[src/rtl/operand_slot_selector_pkg.sv]
// Shared definitions for the operand slot selector and its storage/search peers:
// FSM state encoding and the slot-index / slot-count width rules.
package operand_slot_selector_pkg;

  typedef enum logic [1:0] {
    IDLE  = 2'd0,
    SEEK  = 2'd1,
    FETCH = 2'd2,
    SHOW  = 2'd3
  } sel_state_t;

  // Width of a slot index for a store of n slots.
  function automatic int unsigned idx_bits(input int unsigned n);
    return (n <= 1) ? 1 : int'($clog2(n));
  endfunction

  // Width of a count/ordinal able to hold 0..n.
  function automatic int unsigned count_bits(input int unsigned n);
    return (n <= 1) ? 1 : int'($clog2(n + 1));
  endfunction

endpackage

[src/rtl/operand_slot_selector_mask_popcount_upto.sv]
// mask_popcount_upto: number of set mask bits at positions 0..idx inclusive.
// Gives the 1-based ordinal of slot idx among the matching slots.
module mask_popcount_upto
  import operand_slot_selector_pkg::*;
#(
  parameter int unsigned WIDTH      = 2,
  parameter int unsigned IDX_BITS   = idx_bits(WIDTH),
  parameter int unsigned COUNT_BITS = count_bits(WIDTH)
) (
  input  logic [WIDTH-1:0]      mask,
  input  logic [IDX_BITS-1:0]   idx,
  output logic [COUNT_BITS-1:0] count_c
);

  // Count set bits up to and including idx.
  always_comb begin
    count_c = '0;
    for (int unsigned i = 0; i < WIDTH; i++) begin
      if ((i <= 32'(idx)) && mask[i]) begin
        count_c = count_c + COUNT_BITS'(1);
      end
    end
  end

endmodule

[src/rtl/operand_slot_selector.sv]
// operand_slot_selector: walks the slots flagged by a match mask one at a time,
// fetches each from matrix storage over rd_req/rd_ack, and lets the user step
// (next), pick (confirm) or abort (cancel). The confirmed index is held on sel_idx.
// Optional build macro SEL_TIMEOUT_EN: abort a SHOW left idle for TIMEOUT_CYCLES.
module operand_slot_selector
  import operand_slot_selector_pkg::*;
#(
  parameter int unsigned MAX_STORE      = 2,
  parameter int unsigned IDX_BITS       = idx_bits(MAX_STORE),
  parameter int unsigned COUNT_BITS     = count_bits(MAX_STORE),
  parameter int unsigned TIMEOUT_CYCLES = 500000000
) (
  input  logic                  clk,
  input  logic                  rst,
  input  logic                  start,
  input  logic [MAX_STORE-1:0]  match_mask,
  input  logic                  next_pulse,
  input  logic                  confirm_pulse,
  input  logic                  cancel_pulse,
  output logic                  rd_req,
  output logic [IDX_BITS-1:0]   rd_slot,
  input  logic                  rd_ack,
  output logic                  busy,
  output logic                  show_valid,
  output logic [COUNT_BITS-1:0] sel_ordinal,
  output logic                  done,
  output logic [IDX_BITS-1:0]   sel_idx,
  output logic                  none_found,
  output logic                  aborted
);

  sel_state_t             state;
  logic [MAX_STORE-1:0]   mask_q;
  logic [IDX_BITS-1:0]    ptr;
  logic [IDX_BITS-1:0]    ptr_inc_c;
  logic [COUNT_BITS-1:0]  ordinal_c;
  logic                   tmr_hit_c;

  // Pointer advance with wrap from the last slot back to slot 0.
  always_comb begin
    ptr_inc_c = ptr + IDX_BITS'(1);
    if (ptr == IDX_BITS'(MAX_STORE - 1)) begin
      ptr_inc_c = '0;
    end
  end

  mask_popcount_upto #(
    .WIDTH      (MAX_STORE),
    .IDX_BITS   (IDX_BITS),
    .COUNT_BITS (COUNT_BITS)
  ) u_ordinal (
    .mask    (mask_q),
    .idx     (ptr),
    .count_c (ordinal_c)
  );

`ifdef SEL_TIMEOUT_EN
  localparam int unsigned TMR_BITS = (TIMEOUT_CYCLES <= 1) ? 1 : $clog2(TIMEOUT_CYCLES);

  logic [TMR_BITS-1:0] tmr;

  // Idle counter for SHOW; restarts on SHOW entry and on any user event.
  always_ff @(posedge clk) begin
    if (rst) begin
      tmr <= '0;
    end else if ((state != SHOW) || next_pulse || confirm_pulse || cancel_pulse) begin
      tmr <= '0;
    end else if (!tmr_hit_c) begin
      tmr <= tmr + TMR_BITS'(1);
    end
  end

  assign tmr_hit_c = (state == SHOW) && (tmr == TMR_BITS'(TIMEOUT_CYCLES - 1));
`else
  // No counter: SHOW waits indefinitely. The term keeps the parameter in the
  // interface so both builds instantiate identically; it is constant 0.
  assign tmr_hit_c = 1'b0 && (TIMEOUT_CYCLES != 0);
`endif

  // Session FSM with registered handshake, status and pulse outputs.
  always_ff @(posedge clk) begin
    if (rst) begin
      state       <= IDLE;
      mask_q      <= '0;
      ptr         <= '0;
      rd_req      <= 1'b0;
      rd_slot     <= '0;
      busy        <= 1'b0;
      show_valid  <= 1'b0;
      sel_ordinal <= '0;
      done        <= 1'b0;
      sel_idx     <= '0;
      none_found  <= 1'b0;
      aborted     <= 1'b0;
    end else begin
      done       <= 1'b0;
      none_found <= 1'b0;
      aborted    <= 1'b0;
      case (state)
        IDLE: begin
          if (start) begin
            if (match_mask == '0) begin
              none_found <= 1'b1;
            end else begin
              mask_q <= match_mask;
              ptr    <= '0;
              busy   <= 1'b1;
              state  <= SEEK;
            end
          end
        end
        SEEK: begin
          if (cancel_pulse) begin
            aborted <= 1'b1;
            busy    <= 1'b0;
            state   <= IDLE;
          end else if (mask_q[ptr]) begin
            rd_slot <= ptr;
            rd_req  <= 1'b1;
            state   <= FETCH;
          end else begin
            ptr <= ptr_inc_c;
          end
        end
        FETCH: begin
          if (cancel_pulse) begin
            aborted <= 1'b1;
            rd_req  <= 1'b0;
            busy    <= 1'b0;
            state   <= IDLE;
          end else if (rd_ack) begin
            rd_req      <= 1'b0;
            show_valid  <= 1'b1;
            sel_ordinal <= ordinal_c;
            state       <= SHOW;
          end
        end
        SHOW: begin
          if (cancel_pulse || tmr_hit_c) begin
            aborted    <= 1'b1;
            show_valid <= 1'b0;
            busy       <= 1'b0;
            state      <= IDLE;
          end else if (confirm_pulse) begin
            sel_idx    <= ptr;
            done       <= 1'b1;
            show_valid <= 1'b0;
            busy       <= 1'b0;
            state      <= IDLE;
          end else if (next_pulse) begin
            ptr        <= ptr_inc_c;
            show_valid <= 1'b0;
            state      <= SEEK;
          end
        end
        default: begin
          rd_req     <= 1'b0;
          show_valid <= 1'b0;
          busy       <= 1'b0;
          state      <= IDLE;
        end
      endcase
    end
  end

endmodule

[config.mk]
export PLATFORM = asap7
export DESIGN_NAME = operand_slot_selector
export DESIGN_NICKNAME = d
export VERILOG_FILES = /design/src/rtl/operand_slot_selector_pkg.sv /design/src/rtl/operand_slot_selector_mask_popcount_upto.sv /design/src/rtl/operand_slot_selector.sv
export SDC_FILE = /design/constraint.sdc
export NUM_CORES = 1
export LEC_CHECK = 0
export BUFFER_PORTS_ARGS = -buffer_cell BUFx4_ASAP7_75t_R
export CAP_MARGIN = 5
export CELL_PAD_IN_SITES_DETAIL_PLACEMENT = 0
export CELL_PAD_IN_SITES_GLOBAL_PLACEMENT = 1
export CORE_MARGIN = 1.2
export CORE_UTILIZATION = 46
export CORNER = TC
export CTS_CLUSTER_DIAMETER = 10
export DETAILED_ROUTE_END_ITERATION = 6
export PLACE_DENSITY_LB_ADDON = 0.1
export SETUP_SLACK_MARGIN = 10.0
export SYNTH_ARGS = -nofsm -noshare
export SYNTH_HDL_FRONTEND = slang
export SYNTH_HIERARCHICAL = 1
export SYNTH_MINIMUM_KEEP_SIZE = 0
export SYNTH_SLANG_ARGS = --single-unit
[constraint.sdc]
# times in ps, capacitances in fF
create_clock -name clk -period 370 [get_ports clk]
set_input_delay 55.5 -clock clk [delete_from_list [all_inputs] [get_ports clk]]
set_output_delay 55.5 -clock clk [all_outputs]
set_load 1 [all_outputs]
==> results of run 1 <==
area by class of cell:
type                            count  share of cell area, %
Tap cell                           38                  7.170
Sequential cell                    15                  28.30
Multi-Input combinational cell     62                  44.34
Timing Repair Buffer               18                  11.89
Clock buffer                        4                  1.887
Inverter                           22                  6.415
critical path, cell delays in order (launching register included):
cell and delay (ps):
DFFHQNx1 105, NAND2x1 42, AO21x1 35, AND3x1 32, OA31x2 26
cell families after synthesis:
logic type / count (synthesis)
buf+inv: 27
xor+xnor: 1
simple gates: 29
compound gates: 32
flops: 15
final timing paths:
check | end
hold reg to reg | show_valid
hold / removal | rd_req
setup / recovery | ptr
setup reg to reg | ptr
power breakdown:
part | switching [W] | leakage (nW) | total (W) | internal, W
registers | 0.00000277 | 3.32 | 0.0000535 | 0.0000507
logic | 0.0000108 | 9.98 | 0.0000221 | 0.0000113
clock network | 0.0000156 | 0.273 | 0.0000267 | 0.0000110
metrics by stage:
| stage | hold slack [ps] | setup WS, ps | cells | total power [W] |
|---|---|---|---|---|
| detailed placement | 57.64 | 118.2 | 155 | 0.00007760 |
| global route | 34.02 | 112.9 | 159 | 0.0001050 |
| floorplan | 55.70 | 159.5 | 104 | 0.00007326 |
| finish | 33.02 | 119.4 | 159 | 0.0001023 |
| CTS | 33.69 | 121.4 | 159 | 0.0001025 |
| global placement | 57.81 | 123.1 | 155 | 0.00007761 |
registers in the layout, summed over array words and instances (netlist names):
name and cells:
mask_q 2, sel_ordinal 2, state 2, aborted 1, busy 1, done 1, none_found 1, ptr 1
rd_req 1, rd_slot 1, sel_idx 1, show_valid 1
layout by cell type (no fill, tap or decap), drive strengths merged:
cell type / n
OA211: 6
OA31: 2
AOI221: 2
AND3: 7
DFFHQN: 15
OR4: 5
BUF: 22
AND4: 1
NAND2: 7
XNOR2: 1
OA21: 4
AND2: 3
OR2: 1
AO221: 1
OR5: 1
AO31: 1
OR3: 1
AO21: 10
AOI211: 1
INV: 22
AOI21: 5
NOR2: 3
routing by layer:
metal,vias to the layer above,track usage (%),part of all wire (%)
M6,0,0,0
M4,13,2.381,12
M7,-,0,0
M5,0,2.371,4.4
M1,387,-,-
M3,56,9.241,46
M2,490,10.14,37
==> tab_implementation.tex, run 1 <==
\begin{tabular}{lr}
\hline
Metric & Value \\
\hline
\multicolumn{2}{l}{\textbf{Drt}} \\
Routed via count & 946 \\
Number of remaining DRC errors & 0 \\
Number of violations reported at the end of detailed-routing iteration 0 & 44 \\
WL/cell & about 1.4 µm \\
M3 WL & 103 µm \\
DRT Pass-1 Iters & 2 \\
Total length of routed wires & 225 µm \\
Drt via density & just under 6 \\
Count of antenna-violating nets left after detailed routing & 0 \\
Routed length on M4 & approximately 26 µm \\
M2 wire length & 84 µm \\
\multicolumn{2}{l}{\textbf{Clock tree}} \\
Clk sinks & 15 \\
Number of buffers inserted by post-CTS setup repair & 0 \\
Quantity of gates resized following cts & 0 \\
Clock network latency to the later pin of the worst-skew pair & between 40 and 50 ps \\
Clock-pin slew on the worst setup and hold paths & about 28 ps \\
CTS tree & done \\
CTS Root Buffer Type & BUFx2 \\
CTS H-tree lvls & 1 \\
Post-cts hold buffer count & 0 \\
Maximum number of buffers from clock root to sink & 2 \\
CTS buffer count & 3 \\
\multicolumn{2}{l}{\textbf{Timing}} \\
Setup-failing EPs final & 0 \\
Max Slew Vio Count & 0 \\
Hold Violations, Final & 0 \\
Slew margin rel. & between 50 and 60\% \\
Highest achievable clock rate & between 3000 and 4000 MHz \\
Setup TNS & 0 ps \\
RSZ-0062 raised after global routing & false \\
Final period util & about two thirds \\
Final worst clock skew & between 3 and 4 ps \\
Final min period & between 200 and 300 ps \\
Worst-Margin Slew & 129.8 ps \\
\multicolumn{2}{l}{\textbf{Synth}} \\
Fraction of registers with async set/reset & 0\% \\
Register area share after synthesis & between 30\% and 40\% \\
Complex-gate fraction of the synthesized area & between 30\% and 40\% \\
Yosys synthesis warning count & 33 \\
Mapped Cells & $\sim$100 \\
Most common flop cell mapped by yosys & DFFHQNx1 \\
Synth Register Bits & 15 \\
Proportion of netlist area held by the largest area contributor & between 30\% and 40\% \\
Share of synthesized cell area in and, or, nand and nor gates & approximately a fifth \\
Area share of xor/xnor cells in the synthesized design & 1.347\% \\
Largest family of logic cells by synthesized area & compound AO/OA/AOI/OAI gates \\
Syn\_nets & roughly 110 \\
Synth cell count leaders & 20 x INVx1, 15 x DFFHQNx1, 10 x AO21x1 \\
Average cell area after synthesis & 0.1249 µm² \\
Cell types occupying the most area after synthesis & DFFHQNx1 34\%, AO21x1 6.7\%, INVx1 6.7\% \\
Netlist cell types & 26 \\
Netlist area before placement & approximately 13 µm² \\
Area share of fa/ha/maj cells after synthesis & 0\% \\
Most numerous cell in the Yosys netlist & INVx1 \\
Cell type with the highest aggregate area in the netlist & DFFHQNx1 \\
\multicolumn{2}{l}{\textbf{Pwr}} \\
Cell leakage power & $\sim$14 nW \\
Highest ir drop seen on vdd & 3.182 mV \\
Pwr per Cell Area & approximately 6600 nW/µm² \\
\multicolumn{2}{l}{\textbf{Placement}} \\
Input/output buffers & 18 \\
Last weighted congestion value of the routability-driven placer & 0.4562 \\
Placed Area & 15.16 µm² \\
Detailed placement HPWL & approximately 180 µm \\
\multicolumn{2}{l}{\textbf{Setup path}} \\
Launching instance or port of the critical path & state[1] \\
WP data arrival & around 290 ps \\
Worst-case register-to-register setup slack & $\sim$120 ps \\
CP required & just over 400 ps \\
Top fanout value on the critical path & 18 \\
Launch instance of the worst register-to-register path & state[1] \\
CP Capture Type & register \\
CP startpoint kind & register \\
Number of cell instances on the worst register-to-register path & 4 \\
Kind of critical path & register to register \\
\multicolumn{2}{l}{\textbf{Status}} \\
Run status & completed \\
\multicolumn{2}{l}{\textbf{Die}} \\
Area of the placeable core & 26.87 µm² \\
Starting density of the core & roughly 48\% \\
Die Height & 7.714 µm \\
Die X-Extent & $\sim$7.7 µm \\
Number of standard-cell rows in the floorplan & 19 \\
I/O pin count & 19 \\
Total Die Area & 59.51 µm² \\
\multicolumn{2}{l}{\textbf{Finish}} \\
Design area & 15.45 µm² \\
Layout cell share with drive strength beyond 1 & 34.71\% \\
P\&R area growth vs syn & 18.97\% \\
Number of nets at the end of the flow & between 100 and 150 \\
Multi-input logic area & between 6 and 7 µm² \\
Finished Core Util & approximately 58\% \\
Layout filler cell count & about 150 \\
Count of antenna diodes in the layout & 0 \\
Flip-flop and latch area & 4.374 µm² \\
\multicolumn{2}{l}{\textbf{Global route}} \\
Global-route wire length before repair & between 300 and 400 µm \\
Overall Global Routing Usage & under 10\% \\
Number of global-route vias before repair & approximately 860 \\
Pin count of the biggest net entering global routing & 19 \\
Global route total overflow & 0 \\
\multicolumn{2}{l}{\textbf{Flow run}} \\
Total of max-cap violations & 0 \\
\multicolumn{2}{l}{\textbf{Worst hold path}} \\
Worst min-delay path category & input pin to register \\
Source of the worst hold timing path & rst \\
Number of stages on the worst hold path & 2 \\
\hline
\end{tabular}
No activity file was read; power rests on OpenSTA's default activity.
==> inputs of run 2 (changes only) <==
--- a/config.mk
+++ b/config.mk
@@ -10,7 +10,7 @@
 export CELL_PAD_IN_SITES_DETAIL_PLACEMENT = 0
 export CELL_PAD_IN_SITES_GLOBAL_PLACEMENT = 1
 export CORE_MARGIN = 1.2
-export CORE_UTILIZATION = 46
+export CORE_UTILIZATION = 38
 export CORNER = TC
 export CTS_CLUSTER_DIAMETER = 10
 export DETAILED_ROUTE_END_ITERATION = 6
==> constraint.sdc (replaced) <==
# times in ps, capacitances in fF
create_clock -name clk -period 200 [get_ports clk]
set_input_delay 30 -clock clk [delete_from_list [all_inputs] [get_ports clk]]
set_output_delay 30 -clock clk [all_outputs]
set_load 1 [all_outputs]
==> run 2 against run 1 <==
  * The flow now finishes with violations (setup timing)
  * Register-to-register slack got worse by 120 ps
  * Final cell count grew 11%
  * Maximum frequency increased by 25%
  * Routed wire length rose by 8.9%
  * Total power is 95% higher
  * Hold slack got worse by 17 ps
  * Clock power rose by 84%
  * Global-route usage is 0.31 points lower
  * Cell area up 9.9%
  * Die area up 14%
==> tab_implementation.tex, run 2 (synthesis results as in run 1) <==
\begin{tabular}{lr}
\hline
Metric & Value \\
\hline
\multicolumn{2}{l}{\textbf{Pwr}} \\
Highest ir drop seen on vdd & 6.258 mV (+97\%) \\
Net Sw Power & 0.00005639 W (+93\%) \\
Pwr per Cell Area & 11740 nW/µm² (+77\%) \\
Part of the power in registers & 48.1\% (-4.2 points) \\
Internal power of the cells & 0.0001429 W (+96\%) \\
Cell leakage power & 16.28 nW (+20\%) \\
Proportion of power drawn by combinational gates & 27.4\% (+5.8 points) \\
Switching Fraction & 28.29\% (-0.26 points) \\
Clock network fraction of total power & 24.6\% (-1.5 points) \\
\multicolumn{2}{l}{\textbf{Placement}} \\
Placed Area & 16.36 µm² (+7.9\%) \\
Last weighted congestion value of the routability-driven placer & 0.4609 (+1.0\%) \\
Input/output buffers & 18 (unchanged) \\
Detailed placement HPWL & 192.9 µm (+10\%) \\
\multicolumn{2}{l}{\textbf{Clock tree}} \\
CTS H-tree lvls & 1 (unchanged) \\
Clock network latency to the later pin of the worst-skew pair & 43 ps (about the same) \\
Clk sinks & 15 (unchanged) \\
Maximum number of buffers from clock root to sink & 2 (unchanged) \\
CTS Root Buffer Type & BUFx2 \\
Post-cts hold buffer count & 0 (unchanged) \\
CTS tree & done \\
CTS buffer count & 3 (unchanged) \\
Clock-pin slew on the worst setup and hold paths & 27 ps (about the same) \\
\multicolumn{2}{l}{\textbf{Setup path}} \\
Critical path, cell by cell & BUFx6f, INVx5, OR4x1, AND2x2, OA211x2 \\
CP startpoint kind & register \\
Kind of critical path & register to register \\
Number of cell instances on the worst register-to-register path & 5 (+1) \\
CP required & 243 ps (-162 ps) \\
Top fanout value on the critical path & 6 (-12) \\
WP data arrival & 243 ps (-43 ps) \\
CP Capture Type & register \\
Slowest stage cell, crit path & DFFHQNx1 \\
CP peak stage delay & 62 ps (-43 ps) \\
\multicolumn{2}{l}{\textbf{Drt}} \\
Number of violations reported at the end of detailed-routing iteration 0 & 34 (-23\%) \\
Number of remaining DRC errors & 0 (unchanged) \\
Routed length on M4 & 19 µm (-27\%) \\
Routed via count & 983 (+3.9\%) \\
DRT Pass-1 Iters & 2 (unchanged) \\
M3 WL & 108 µm (+4.9\%) \\
Count of antenna-violating nets left after detailed routing & 0 (unchanged) \\
Total length of routed wires & 245 µm (+8.9\%) \\
WL/cell & 1.392 µm (-1.6\%) \\
Uppermost routed layer & M5 \\
M2 wire length & 104 µm (+24\%) \\
Drt via density & 5.585 (-6.1\%) \\
\multicolumn{2}{l}{\textbf{Die}} \\
Number of standard-cell rows in the floorplan & 21 (+2) \\
Area of the placeable core & 32.76 µm² (+22\%) \\
Total Die Area & 68.00 µm² (+14\%) \\
Die X-Extent & 8.246 µm (+6.9\%) \\
Starting density of the core & 39.65\% (-8.7 points) \\
Die Height & 8.246 µm (+6.9\%) \\
I/O pin count & 19 (unchanged) \\
\multicolumn{2}{l}{\textbf{Timing}} \\
Slew margin rel. & 86.44\% (+27 points) \\
Final worst clock skew & 2.879 ps (-0.6004 ps) \\
Final period util & 100.2\% (+32 points) \\
Smallest setup slack after layout & -0.3052 ps (-119.8 ps) \\
RSZ-0062 raised after global routing & true \\
Setup TNS & -0.3052 ps (-0.3052 ps) \\
Max Slew Vio Count & 0 (unchanged) \\
Highest achievable clock rate & 4992 MHz (+25\%) \\
Setup-failing EPs final & 1 (+1) \\
Worst-Margin Slew & 43.40 ps (-86.40 ps) \\
Hold Violations, Final & 0 (unchanged) \\
Final min period & 200.3 ps (-50.25 ps) \\
Worst hold slack & 15.96 ps (-17.06 ps) \\
\multicolumn{2}{l}{\textbf{Finish}} \\
Largest registers & mask\_q x2, sel\_ordinal x2, state x2 \\
P\&R area growth vs syn & 30.75\% \\
Commonest non-fill, non-tap cell in the layout & INVx1 \\
Most frequent cells in the layout & 19 x INVx1, 18 x BUFx4, 15 x DFFHQNx1, 10 x BUFx3, 9 x AO21x1 \\
Number of nets at the end of the flow & 144 (+9.9\%) \\
Count of antenna diodes in the layout & 0 (unchanged) \\
Layout cell share with drive strength beyond 1 & 43.28\% (+8.6 points) \\
Design area & 16.99 µm² (+9.9\%) \\
\multicolumn{2}{l}{\textbf{Global route}} \\
Global-route wire length before repair & 395 µm (+6.5\%) \\
Pin count of the biggest net entering global routing & 15 (-4) \\
Number of global-route vias before repair & 916 (+6.0\%) \\
Global route total overflow & 0 (unchanged) \\
Overall Global Routing Usage & 4.594\% (-0.31 points) \\
\multicolumn{2}{l}{\textbf{Worst hold path}} \\
Number of stages on the worst hold path & 3 (+1) \\
Worst min-delay path category & input pin to register \\
\multicolumn{2}{l}{\textbf{Flow run}} \\
Total of max-cap violations & 0 (unchanged) \\
\multicolumn{2}{l}{\textbf{Status}} \\
Violated checks & setup timing \\
Run status & finished with violations \\
\hline
\end{tabular}
run 2: cell types whose count changed in the layout (fill, tap and decap cells not counted), sizes merged:
cell,delta
BUF,+13
run 2: per-layer routing:
layer,track usage (%),vias up
M3,7.757,42
M7,0,-
M6,0,0
M1,-,414
M2,10.36,515
M4,2.133,12
M5,2.530,0
run 2: area by class of cell:
| class | instances | area [µm²] |
|---|---|---|
| clock buffers | 4 | 0.2916 |
| flip-flops and latches | 15 | 4.374 |
| fillers | 186 | 15.78 |
| well taps | 42 | 1.225 |
| inverters | 22 | 1.050 |
| repair buffers | 31 | 3.120 |
| multi-input cells | 62 | 6.926 |
run 2: worst paths after layout:
| check | startpoint | slack [ps] | end |
|---|---|---|---|
| worst max-delay path | state[0] | -0.3 | state[0] |
| worst min-delay path | match_mask[1] | 16 | mask_q[1] |
| worst max register to register | state[0] | -0.3 | state[0] |
| worst min register to register | show_valid | 59 | show_valid |
run 2: timing repair:
item                                    in CTS  in global routing
gates cloned                                 0                  1
gates resized for setup                      2                  6
pin swaps                                    1                  4
endpoints found under the setup margin      11                 12
hold endpoints to repair                     0                  0
setup buffers                                1                  0
run 2: stage by stage:
step,std cells,power (W),util (%),setup slack (ps)
after floorplan,104,0.0001355,-,-10.43
after global placement,170,0.0001509,49.93,-7.641
after detailed placement,170,0.0001507,49.93,-5.576
after CTS,175,0.0001986,51.18,0.6868
after global routing,176,0.0002066,51.85,-5.974
final,176,0.0001993,51.85,-0.3052
run 2: power by group through the flow:
| stage | Combinational, W | Clock [W] | Sequential (W) |
|---|---|---|---|
| CTS | 0.0000521 | 0.0000508 | 0.0000957 |
| detailed placement | 0.0000509 | 0 | 0.0000998 |
| global route | 0.0000571 | 0.0000534 | 0.0000961 |
| global placement | 0.0000511 | 0 | 0.0000998 |
| floorplan | 0.0000349 | 0 | 0.000101 |
| finish | 0.0000545 | 0.0000490 | 0.0000958 |
run 2: worst max-delay path, delay by kind of cell (launching register included):
kind | cells | cell delay [ps]
AO/OA/AOI/OAI | 1 | 34
buffers and inverters | 2 | 36
flip-flops | 1 | 62
AND/OR/NAND/NOR | 2 | 67
==> inputs of run 3 (changes only) <==
--- a/config.mk
+++ b/config.mk
@@ -6,12 +6,14 @@
 export NUM_CORES = 1
 export LEC_CHECK = 0
 export BUFFER_PORTS_ARGS = -buffer_cell BUFx4_ASAP7_75t_R
-export CAP_MARGIN = 5
+export CAP_MARGIN = 20
 export CELL_PAD_IN_SITES_DETAIL_PLACEMENT = 0
 export CELL_PAD_IN_SITES_GLOBAL_PLACEMENT = 1
+export CORE_ASPECT_RATIO = 1.4
 export CORE_MARGIN = 1.2
 export CORE_UTILIZATION = 38
 export CORNER = TC
+export CTS_BUF_LIST = BUFx16f_ASAP7_75t_R
 export CTS_CLUSTER_DIAMETER = 10
 export DETAILED_ROUTE_END_ITERATION = 6
 export PLACE_DENSITY_LB_ADDON = 0.1
==> run 3 against run 2 <==
  * The run still ends with setup timing unresolved
  * Flip-flop and latch count is the same
  * Non-clock buffer count grew 5
  * Maximum frequency shrank 1.1%
  * Global-route usage grew 0.49 points
  * Highest routed layer unchanged
==> tab_implementation.tex, run 3 (synthesis results as in run 1) <==
\begin{tabular}{lr}
\hline
Metric & Value \\
\hline
\multicolumn{2}{l}{\textbf{Timing}} \\
Worst-Margin Slew & 44.45 ps (+1.050 ps) \\
Setup-failing EPs final & 2 (+1) \\
Max Slew Vio Count & 0 (unchanged) \\
Worst hold slack & 28.69 ps (+12.72 ps) \\
Final worst clock skew & 1.253 ps (-1.627 ps) \\
Setup TNS & -4.341 ps (-4.036 ps) \\
Hold Violations, Final & 0 (unchanged) \\
Slew margin rel. & 86.11\% (-0.33 points) \\
Final period util & 101.3\% (+1.1 points) \\
Final min period & 202.5 ps (+2.231 ps) \\
RSZ-0062 raised after global routing & true \\
Smallest setup slack after layout & -2.537 ps (-2.231 ps) \\
Highest achievable clock rate & 4937 MHz (-1.1\%) \\
\multicolumn{2}{l}{\textbf{Drt}} \\
WL/cell & 1.381 µm (-0.80\%) \\
Total length of routed wires & 261 µm (+6.5\%) \\
Routed length on M4 & 24 µm (+26\%) \\
M3 WL & 138 µm (+28\%) \\
M2 wire length & 88 µm (-15\%) \\
Routed via count & 1006 (+2.3\%) \\
Number of remaining DRC errors & 0 (unchanged) \\
Number of violations reported at the end of detailed-routing iteration 0 & 44 (+29\%) \\
DRT Pass-1 Iters & 2 (unchanged) \\
Count of antenna-violating nets left after detailed routing & 0 (unchanged) \\
Drt via density & 5.323 (-4.7\%) \\
\multicolumn{2}{l}{\textbf{Pwr}} \\
Cell leakage power & 18.47 nW (+13\%) \\
Clock network fraction of total power & 48.3\% (+24 points) \\
Highest ir drop seen on vdd & 7.799 mV (+25\%) \\
Net Sw Power & 0.00006750 W (+20\%) \\
Proportion of power drawn by combinational gates & 18.8\% (-8.6 points) \\
Part of the power in registers & 32.8\% (-15 points) \\
Pwr per Cell Area & 16280 nW/µm² (+39\%) \\
Switching Fraction & 22.59\% (-5.7 points) \\
Final total power & 0.0002988 W (+50\%) \\
Internal power of the cells & 0.0002313 W (+62\%) \\
\multicolumn{2}{l}{\textbf{Finish}} \\
P\&R area growth vs syn & 41.30\% \\
Count of antenna diodes in the layout & 0 (unchanged) \\
Most frequent cells in the layout & 20 x INVx1, 18 x BUFx4, 15 x DFFHQNx1, 13 x BUFx3, 9 x AO21x1 \\
Layout cell share with drive strength beyond 1 & 43.88\% (+0.60 points) \\
Design area & 18.36 µm² (+8.1\%) \\
Number of nets at the end of the flow & 149 (+3.5\%) \\
Commonest non-fill, non-tap cell in the layout & INVx1 \\
Largest registers & mask\_q x2, sel\_ordinal x2, state x2 \\
\multicolumn{2}{l}{\textbf{Setup path}} \\
CP Capture Type & register \\
Number of cell instances on the worst register-to-register path & 5 (unchanged) \\
WP data arrival & 233 ps (-10 ps) \\
CP required & 231 ps (-12 ps) \\
Top fanout value on the critical path & 6 (unchanged) \\
Worst-case register-to-register setup slack & -3 ps (-2 ps) \\
Critical path, cell by cell & BUFx6f, INVx3, OR4x1, AND2x2, OA211x2 \\
Kind of critical path & register to register \\
Slowest stage cell, crit path & DFFHQNx1 \\
Launch instance of the worst register-to-register path & state[0] \\
CP top delay family & simple AND/OR/NAND/NOR gates \\
Path length in cells of the critical path & 5 (unchanged) \\
CP peak stage delay & 55 ps (-6 ps) \\
Reg2reg end & state[0] \\
Number of buffers and inverters on the critical path & 2 (unchanged) \\
CP startpoint kind & register \\
\multicolumn{2}{l}{\textbf{Clock tree}} \\
Clk sinks & 15 (unchanged) \\
CTS H-tree lvls & 1 (unchanged) \\
CTS Root Buffer Type & BUFx16f \\
Clock network latency to the later pin of the worst-skew pair & 36 ps (-7 ps) \\
CTS tree & done \\
CTS buffer count & 3 (unchanged) \\
Maximum number of buffers from clock root to sink & 2 (unchanged) \\
Post-cts hold buffer count & 0 (unchanged) \\
Clock-pin slew on the worst setup and hold paths & 9 ps (-18 ps) \\
\multicolumn{2}{l}{\textbf{Placement}} \\
Input/output buffers & 18 (unchanged) \\
Detailed placement HPWL & 204 µm (+5.8\%) \\
Setup slack at placement & -4.913 ps (+0.6629 ps) \\
Placed Area & 16.74 µm² (+2.3\%) \\
Last weighted congestion value of the routability-driven placer & 0.4630 (+0.46\%) \\
\multicolumn{2}{l}{\textbf{Global route}} \\
Global route total overflow & 0 (unchanged) \\
Overall Global Routing Usage & 5.087\% (+0.49 points) \\
Global-route wire length before repair & 435 µm (+10\%) \\
Number of global-route vias before repair & 1007 (+9.9\%) \\
Pin count of the biggest net entering global routing & 13 (-2) \\
\multicolumn{2}{l}{\textbf{Status}} \\
Violated checks & setup timing \\
Run status & finished with violations \\
\multicolumn{2}{l}{\textbf{Worst hold path}} \\
End of the worst hold path & mask\_q[1] \\
Source of the worst hold timing path & match\_mask[1] \\
Worst min-delay path category & input pin to register \\
Number of stages on the worst hold path & 3 (unchanged) \\
\multicolumn{2}{l}{\textbf{Die}} \\
Starting density of the core & 39.60\% (-0.053 points) \\
Area of the placeable core & 32.81 µm² (+0.13\%) \\
Number of standard-cell rows in the floorplan & 25 (+19\%) \\
Die X-Extent & 7.341 µm (-11\%) \\
Die Height & 9.317 µm (+13\%) \\
Total Die Area & 68.40 µm² (+0.59\%) \\
I/O pin count & 19 (unchanged) \\
\multicolumn{2}{l}{\textbf{Flow run}} \\
Total of max-cap violations & 0 (unchanged) \\
\hline
\end{tabular}
[run 3: cell count changes in the layout (fill, tap and decap cells not counted), sizes merged]
cell | previous run | this run
INV | 22 | 23
BUF | 35 | 39
[run 3: stage by stage]
| stage | std cells | util [%] |
|---|---|---|
| floorplan | 104 | - |
| global placement | 179 | 51.02 |
| detailed placement | 179 | 51.02 |
| CTS | 187 | 55.47 |
| global route | 189 | 55.96 |
| finish | 189 | 55.96 |
[run 3: power by group through the flow]
stage	clock (W)	combinational, W	sequential [W]
6_report	0.000144	0.0000563	0.0000981
4_1_cts	0.000146	0.0000557	0.0000980
2_1_floorplan	0	0.0000349	0.000101
3_3_place_gp	0	0.0000516	0.0000998
3_5_place_dp	0	0.0000518	0.0000998
5_1_grt	0.000149	0.0000591	0.0000983
[run 3: timing repair]
action                                 in CTS  in global routing
pin swaps                                   3                  3
setup endpoints to repair                   9                 13
resized for setup                           2                  0
gates cloned                                0                  1
setup buffers                               4                  1
endpoints found under the hold margin       0                  0
[run 3: cell type report]
type,count,area [µm²]
Clock buffer,3,0.9623
Sequential cell,15,4.374
Inverter,22,1.006
Clock inverter,1,0.05832
Multi-Input combinational cell,62,6.867
Fill cell,191,14.45
Timing Repair Buffer,36,3.630
Tap cell,50,1.458
[run 3: routing by layer]
layer  GRT usage [%]  vias to the layer above  share of wire, %
M7                 0                        -                 0
M6                 0                        0                 0
M5             2.247                        0               3.4
M4             2.215                       13               9.2
M3             10.60                       51                53
M2             9.605                      519                34
M1                 -                      423                 -
[run 3: how the worst max path moves through the flow]
stage	startpoint	to	slack (ps)
2_1_floorplan	state[0]	state[1]	-10
3_3_place_gp	state[0]	state[0]	-4
3_5_place_dp	state[0]	ptr	-5
4_1_cts	state[1]	busy	-2
5_1_grt	state[1]	busy	-8
6_report	state[0]	state[0]	-3
[run 3: worst reg2reg max path, stage by stage, from the launching register on]
cell and delay [ps]:
DFFHQNx1 55, BUFx6f 25, INVx3 12, OR4x1 47, AND2x2 25, OA211x2 34
